File: src/rtl/router13_grant_scheduler.sv
// Grant scheduler for the three 2-way output merges of a 3-port tree router.
// Each output runs an independent round-robin IDLE/HOLD/GAP channel with registered outputs.

module router13_grant_channel #(
    parameter int MAX_HOLD   = 64,
    parameter int GAP_CYCLES = 1,
    parameter int HW         = $clog2(MAX_HOLD + 1)
) (
    input  logic       clk,
    input  logic       rst_n,
    input  logic       en,
    input  logic [1:0] req,
    input  logic       done,
    input  logic       clr_timeout,
    output logic [1:0] gnt,
    output logic       busy,
    output logic       timeout
);

    localparam int CW = (HW > 0) ? HW : 1;
    localparam int GW = (GAP_CYCLES > 1) ? $clog2(GAP_CYCLES) : 1;
    localparam logic [CW-1:0] HOLD_LAST = CW'((MAX_HOLD > 0) ? (MAX_HOLD - 1) : 0);
    localparam logic [GW-1:0] GAP_LAST  = GW'((GAP_CYCLES > 0) ? (GAP_CYCLES - 1) : 0);

    typedef enum logic [1:0] {
        ST_IDLE = 2'd0,
        ST_HOLD = 2'd1,
        ST_GAP  = 2'd2
    } state_t;

    state_t        state_r, state_s;
    logic [CW-1:0] hold_cnt_r, hold_cnt_s;
    logic [GW-1:0] gap_cnt_r, gap_cnt_s;
    logic          last_r, last_s;
    logic [1:0]    gnt_r, gnt_s;
    logic          busy_r, busy_s;
    logic          timeout_r, timeout_s;
    logic          win_s;
    logic          expired_s;

    // Next-state and next-output decode for one merge channel.
    always_comb begin
        state_s    = state_r;
        hold_cnt_s = hold_cnt_r;
        gap_cnt_s  = gap_cnt_r;
        last_s     = last_r;
        gnt_s      = gnt_r;
        timeout_s  = timeout_r & ~clr_timeout;
        // On a tie the input that was not served last wins.
        win_s      = (req == 2'b11) ? ~last_r : req[1];
        expired_s  = (MAX_HOLD > 0) && (hold_cnt_r == HOLD_LAST);

        case (state_r)
            ST_IDLE: begin
                gnt_s = 2'b00;
                if (en && (req != 2'b00)) begin
                    state_s    = ST_HOLD;
                    gnt_s      = win_s ? 2'b10 : 2'b01;
                    hold_cnt_s = {CW{1'b0}};
                end else begin
                    state_s = ST_IDLE;
                end
            end
            ST_HOLD: begin
                if (done || expired_s) begin
                    // done has priority, so a same-cycle expiry never flags.
                    if (!done) begin
                        timeout_s = 1'b1;
                    end else begin
                        timeout_s = timeout_r & ~clr_timeout;
                    end
                    last_s     = gnt_r[1];
                    gnt_s      = 2'b00;
                    hold_cnt_s = {CW{1'b0}};
                    gap_cnt_s  = {GW{1'b0}};
                    state_s    = (GAP_CYCLES > 0) ? ST_GAP : ST_IDLE;
                end else begin
                    hold_cnt_s = hold_cnt_r + {{(CW-1){1'b0}}, 1'b1};
                end
            end
            ST_GAP: begin
                gnt_s = 2'b00;
                if (gap_cnt_r == GAP_LAST) begin
                    gap_cnt_s = {GW{1'b0}};
                    state_s   = ST_IDLE;
                end else begin
                    gap_cnt_s = gap_cnt_r + {{(GW-1){1'b0}}, 1'b1};
                end
            end
            default: begin
                state_s = ST_IDLE;
                gnt_s   = 2'b00;
            end
        endcase

        busy_s = (state_s == ST_HOLD);
    end

    // Channel state and registered outputs.
    always_ff @(posedge clk or negedge rst_n) begin
        if (!rst_n) begin
            state_r    <= ST_IDLE;
            hold_cnt_r <= {CW{1'b0}};
            gap_cnt_r  <= {GW{1'b0}};
            last_r     <= 1'b1;
            gnt_r      <= 2'b00;
            busy_r     <= 1'b0;
            timeout_r  <= 1'b0;
        end else begin
            state_r    <= state_s;
            hold_cnt_r <= hold_cnt_s;
            gap_cnt_r  <= gap_cnt_s;
            last_r     <= last_s;
            gnt_r      <= gnt_s;
            busy_r     <= busy_s;
            timeout_r  <= timeout_s;
        end
    end

    assign gnt     = gnt_r;
    assign busy    = busy_r;
    assign timeout = timeout_r;

endmodule

module router13_grant_scheduler #(
    parameter int MAX_HOLD   = 64,
    parameter int GAP_CYCLES = 1,
    parameter int HW         = $clog2(MAX_HOLD + 1)
) (
    input  logic       CLK,
    input  logic       _RESET,
    input  logic       en,
    input  logic [1:0] req_p,
    input  logic [1:0] req_c1,
    input  logic [1:0] req_c2,
    input  logic       done_p,
    input  logic       done_c1,
    input  logic       done_c2,
    input  logic       clr_timeout,
    output logic [1:0] gnt_p,
    output logic [1:0] gnt_c1,
    output logic [1:0] gnt_c2,
    output logic [2:0] busy,
    output logic [2:0] timeout
);

    router13_grant_channel #(.MAX_HOLD(MAX_HOLD), .GAP_CYCLES(GAP_CYCLES), .HW(HW)) u_ch_p (
        .clk(CLK), .rst_n(_RESET), .en(en), .req(req_p), .done(done_p),
        .clr_timeout(clr_timeout), .gnt(gnt_p), .busy(busy[0]), .timeout(timeout[0])
    );

    router13_grant_channel #(.MAX_HOLD(MAX_HOLD), .GAP_CYCLES(GAP_CYCLES), .HW(HW)) u_ch_c1 (
        .clk(CLK), .rst_n(_RESET), .en(en), .req(req_c1), .done(done_c1),
        .clr_timeout(clr_timeout), .gnt(gnt_c1), .busy(busy[1]), .timeout(timeout[1])
    );

    router13_grant_channel #(.MAX_HOLD(MAX_HOLD), .GAP_CYCLES(GAP_CYCLES), .HW(HW)) u_ch_c2 (
        .clk(CLK), .rst_n(_RESET), .en(en), .req(req_c2), .done(done_c2),
        .clr_timeout(clr_timeout), .gnt(gnt_c2), .busy(busy[2]), .timeout(timeout[2])
    );

endmodule

File: config.mk
export PLATFORM = asap7
export DESIGN_NAME = router13_grant_scheduler
export DESIGN_NICKNAME = d
export VERILOG_FILES = /design/src/rtl/router13_grant_scheduler.sv
export SDC_FILE = /design/constraint.sdc
export NUM_CORES = 1
export LEC_CHECK = 0
export ABC_AREA = 1
export BUFFER_PORTS_ARGS = -buffer_cell BUFx4_ASAP7_75t_R
export CAP_MARGIN = 20
export CORE_MARGIN = 1.5
export CORE_UTILIZATION = 45
export CORNER = WC
export CTS_BUF_LIST = BUFx2_ASAP7_75t_R
export DETAILED_ROUTE_END_ITERATION = 12
export PLACE_DENSITY = 0.67
export RECOVER_POWER = 25
export SLEW_MARGIN = 20
export SYNTH_ARGS = -nofsm -noshare
export SYNTH_HDL_FRONTEND = slang
export SYNTH_SLANG_ARGS = --single-unit
File: constraint.sdc
# times in ps, capacitances in fF
create_clock -name CLK -period 420 [get_ports CLK]
set_clock_uncertainty 10 [all_clocks]
set_input_delay 63 -clock CLK [delete_from_list [all_inputs] [get_ports CLK]]
set_output_delay 63 -clock CLK [all_outputs]
set_load 10 [all_outputs]
**After elaboration in Yosys (flattened, before gate mapping)**

Cells that the tools add are included.

- Word-level logic and storage cells: 136
- Output and inout bits: 12
- Bits of input ports: 13
- Register bits after elaboration: 45

- Reductions and logical operators: 27
- Bitwise logic cells: 7
- Equality and inequality tests: 21
- Muxes and demuxes: 54
- Add/subtract/negate cells: 6

Operators by type and width:

| kind | number |
|---|---|
| 7-bit two-way mux | 6 |
| 7-bit one-hot mux with 2 select lines | 3 |
| 2-bit two-way mux | 15 |
| 7-bit by 1-bit adder with 7-bit output (second input constant) | 3 |
| 7-bit by 6-bit equality test with 1-bit output (second input constant) | 3 |
| 1-bit two-way mux | 21 |
| 2-bit one-hot mux with 3 select lines | 3 |
| 2-bit AND reduction | 9 |
| 2-bit nonzero test | 9 |
| 2-bit by 1-bit equality test with 1-bit output (second input constant) | 6 |
| 2-bit equality test (second input constant) | 6 |
| 2-bit by 1-bit != test with 1-bit output (second input constant) | 6 |
| 2-bit one-hot mux with 2 select lines | 3 |
| 2-bit logical NOT | 3 |
| 1-bit one-hot mux with 2 select lines | 3 |
| 1-bit inverter | 4 |
| 1-bit adder (second input constant) | 3 |
| 1-bit AND | 3 |
| 1-bit logical AND | 3 |
| 1-bit logical OR | 3 |

**Depth between registers and ports, before layout**

- Word-level depth: 5
- Gate-level depth with buffers: 6
- Mapped depth without buffers: 6

**Modules after synthesis**

From an unflattened synthesis, not the netlist that was laid out.

- Cell total of the unflattened synthesis: 252
- Area total of the unflattened synthesis: 35.211 µm²

By module, submodules not included:

| module | area each (µm²) | seq. area each (µm²) | cells an instance | times used |
|---|---|---|---|---|
| router13_grant_channel | 11.737 | 4.928 | 84 | 3 |

**Least setup slack after synthesis**

Ideal clock, no wire load.

- Kind: register to register
- Start: register u_ch_c2.hold_cnt_r[0]
- End: register u_ch_c2.hold_cnt_r[3]
- Arrival time: 277.5 ps
- Stages on the path, launching flop included: 5
- Setup slack: 90.3 ps
- Path buffers: 0
- Required time: 367.8 ps
- Cells stage by stage: DFFASRHQNx1 -> NOR2x2 -> NAND2x2 -> OAI21x1 -> OAI22x1

- Word-level cells in the longest chain between the ends: 4

Ends and longest elaborated chain:

| item | RTL line | RTL |
|---|---|---|
| from (decl) | 32 | `logic [CW-1:0] hold_cnt_r, hold_cnt_s;` |
| from (signal assigned) | 103 | `hold_cnt_r <= {CW{1'b0}};` |
| from (signal assigned) | 111 | `hold_cnt_r <= hold_cnt_s;` |
| parallel branches: the longest is 2 deep, another holds 7-bit by 1-bit adder with 7-bit output | - |  |
| 7-bit two-way mux (*) | 65 | `if (done \|\| expired_s) begin` |
| 7-bit one-hot mux with 2 select lines (*) | 53 | `case (state_r)` |

Every way passes the cells marked *.
A chain may end at the register's enable or synchronous reset.

**Final worst setup path**

- Start: register u_ch_c1.gnt_r[1] (netlist: u_ch_c1.gnt[1])
- End: output gnt_c1[1]

RTL lines:

| item | RTL line | RTL |
|---|---|---|
| from (decl) | 35 | `logic [1:0] gnt_r, gnt_s;` |
| from (signal assigned) | 114 | `gnt_r <= gnt_s;` |
| to (decl) | 142 | `output logic [1:0] gnt_c1,` |

No word-level cell between the ends.

==> reports/results.ini <==
[floorplanning]
die-area_sq_um=136.7
core_area_sq_um=72.32
die_h_um=11.69
start_util_pct=47.00
fp.dieW_um=11.69
rows=31
io_pins=25

[placement]
dp_slack_ps=72.10
dp_cells=354
routabilityCongestion=0.5332
port_buffers=24
place_hpwl_um=402.6
placed_area_sq_um=39.25

[route]
first_iter_violations=41
m4WireLength_um=26
routed_via_density=5.572
drc_errors=0
wl_m2_um=206
final_antenna_net_count=0
route.vias.total=2017
dr.pass1.iters=2
wl_per_cell_um=1.414
routed_wl_um=512
highest_layer=M5
wl_m3_um=258

[sta]
hold_ws_ps=9.989
slew_viol_final=0
hold_viol=0
rsz0062_at_grt=false
layout_setup_ws_ps=66.17
setup_viol=0
slew_headroom_pct=14.43
fmax_mhz=2826
period_minus_slack_ps=353.8
period_share_pct=84.25
worstMarginPinSlew_ps=273.8
fin_setup_tns_ps=0

[critical_path]
crit_arrival_ps=281
cp_slowest_cell=DFFASRHQNx1
crit_family=flip-flops
start_kind=flop
critical_path_buf_inv_count=2
endpoint_kind=output port
critical_path.max_stage_delay_ps=110
path_cells=INVx1 -> BUFx4
worst-setup-path-type=flop to output port
cp.required_ps=347
crit_fanout=2

[clock_tree]
clk-insertion-delay-late_ps=77
cts_buffers=5
post_cts_resized=0
holdBufCountCts=2
htreeDepth=2
cts_root_buffer=BUFx2
cts_tree=done
clock-sinks=39
cts_setup_buffers=0
clockBufferDepth=2
clk_pin_slew_ps=51

[logic_synthesis]
synth_area_leader_cell=DFFASRHQNx1
synth-seq-area-share_pct=43.50
yosysWarnings=1
syn-cell-area_sq_um=33.99
synth_area_leaders=DFFASRHQNx1 (44%), NAND2x1 (8.0%), OAI21x1 (6.2%)
synth_seq_cells=39
syn_inst=237
synth.avg_cell_area_sq_um=0.1434
yosysUniqueCellTypes=25
yosysTopAreaCellShare_pct=43.50

[global_route]
grt_pass1_wl_um=892
grt_pass1_vias=1998
grt_overflow=0
grt_max_degree=40
grt_use_total_pct=4.938

[power_and_ir_drop]
p_per_area_mw_per_mm2=5102
p_total_mw=0.2031
ir_drop_uv=1175
leakage_nw=370.5

[cells_and_area]
finalNetCount=314
n_fill_cell=419
area_growth_pct=17.12
fin_area_sq_um=39.80
stdcell_count=362
drive_above_1_share_pct=23.67
n_antenna_cell=0
final_core_util_pct=55.04

[run_status]
status=complete, no violations

[job]
maxCapViolations=0

[min_path]
min_path_type=primary input to flop

[kinds of logic after synthesis]
family / Yosys count / synth area share (%)
flip-flops: 39 / 43.50
AND/OR/NAND/NOR: 80 / 24.75
AO/OA/AOI/OAI: 49 / 17.37
other: 1 / 0.1287
XOR/XNOR: 12 / 5.663
buffers and inverters: 56 / 8.580
[path summary, 6_finish.rpt]
path	startpoint	endpoint	slack [ps]	cells after the start
max in group asynchronous	_RESET	u_ch_c2.last_r	234	2
setup / recovery	u_ch_c1.gnt[1]	gnt_c1[1]	66	2
hold reg to reg	u_ch_c2.gnt[0]	u_ch_c2.gnt[0]	71	1
setup reg to reg	u_ch_c1.hold_cnt_r[0]	u_ch_c1.hold_cnt_r[3]	67	4
min in group asynchronous	_RESET	u_ch_p.gnt[0]	43	2
hold / removal	clr_timeout	u_ch_p.timeout	10	3
[tightest hold or removal path: stages]
cell and delay, ps:
BUFx2 19, BUFx4 33, OAI22x1 12
[area by class of cell]
class / instances / area (sq um) / area share, %
clock buffer: 6 / 0.4374 / 1.099
tap: 62 / 1.808 / 4.542
sequential: 39 / 14.78 / 37.14
inverter: 48 / 2.187 / 5.495
tie: 39 / 1.706 / 4.286
multi-input combinational: 141 / 16.24 / 40.81
timing repair buffer: 27 / 2.639 / 6.630
[cell usage after synthesis]
| library cell | count |
|---|---|
| INVx1 | 43 |
| DFFASRHQNx1 | 39 |
| NAND2x1 | 31 |
| NOR2x1 | 19 |
| OAI21x1 | 18 |
| AOI21x1 | 13 |
| OAI22x1 | 10 |
| BUFx2 | 6 |
| NAND3x1 | 6 |
| NOR2x2 | 6 |
| XNOR2x2 | 6 |
| XOR2x2 | 6 |
| AND2x2 | 5 |
| INVx2 | 4 |
| AND3x1 | 3 |
| AO21x1 | 3 |
| NAND2x2 | 3 |
| NOR3x1 | 3 |
| OA21x2 | 3 |
| AND3x4 | 2 |
| AO22x1 | 2 |
| BUFx6f | 2 |
| OR2x2 | 2 |
| INVx3 | 1 |
| TIEHIx1 | 1 |
[layer usage]
| layer | track usage, % | vias up |
|---|---|---|
| M4 | 1.607 | 26 |
| M2 | 11.08 | 1115 |
| M7 | 0 | - |
| M3 | 9.696 | 61 |
| M5 | 1.749 | 0 |
| M1 | - | 815 |
| M6 | 0 | 0 |
[flip-flops by register name (all words and copies together) (netlist names)]
| name | cells |
|---|---|
| u_ch_c1.state_r | 1 |
| u_ch_c1.busy | 1 |
| u_ch_c1.timeout | 1 |
| u_ch_c1.gnt | 2 |
| u_ch_p.state_r | 1 |
| u_ch_p.timeout | 1 |
| u_ch_p.busy | 1 |
| u_ch_c2.timeout | 1 |
| u_ch_c2.last_r | 1 |
| u_ch_c1.hold_cnt_r | 7 |
| u_ch_p.gnt | 2 |
| u_ch_p.last_r | 1 |
| u_ch_c2.hold_cnt_r | 7 |
| u_ch_c1.last_r | 1 |
| u_ch_p.hold_cnt_r | 7 |
| u_ch_c2.state_r | 2 |
| u_ch_c2.gnt | 2 |
[where the power goes]
| part | total, mW | switching, mW | leakage [nW] | internal (mW) |
|---|---|---|---|---|
| clock | 0.0371 | 0.0257 | 5.66 | 0.0114 |
| combinational | 0.0806 | 0.0508 | 290 | 0.0295 |
| sequential | 0.0854 | 0.0135 | 75.3 | 0.0719 |
| total | 0.203 | 0.0899 | 371 | 0.113 |
[cells in the final DEF (no fill, tap or decap), drive strengths merged, types with 3 or more instances in the layout]
cell	instances
AND2	5
INV	48
NAND3	6
TIEHI	39
AO21	3
XOR2	6
NOR3	3
OA21	3
NAND2	34
AOI21	13
XNOR2	6
NOR2	25
OAI22	10
AND3	5
OAI21	18
DFFASRHQN	39
BUF	33
Note: power is estimated with default switching activity, not from simulation.
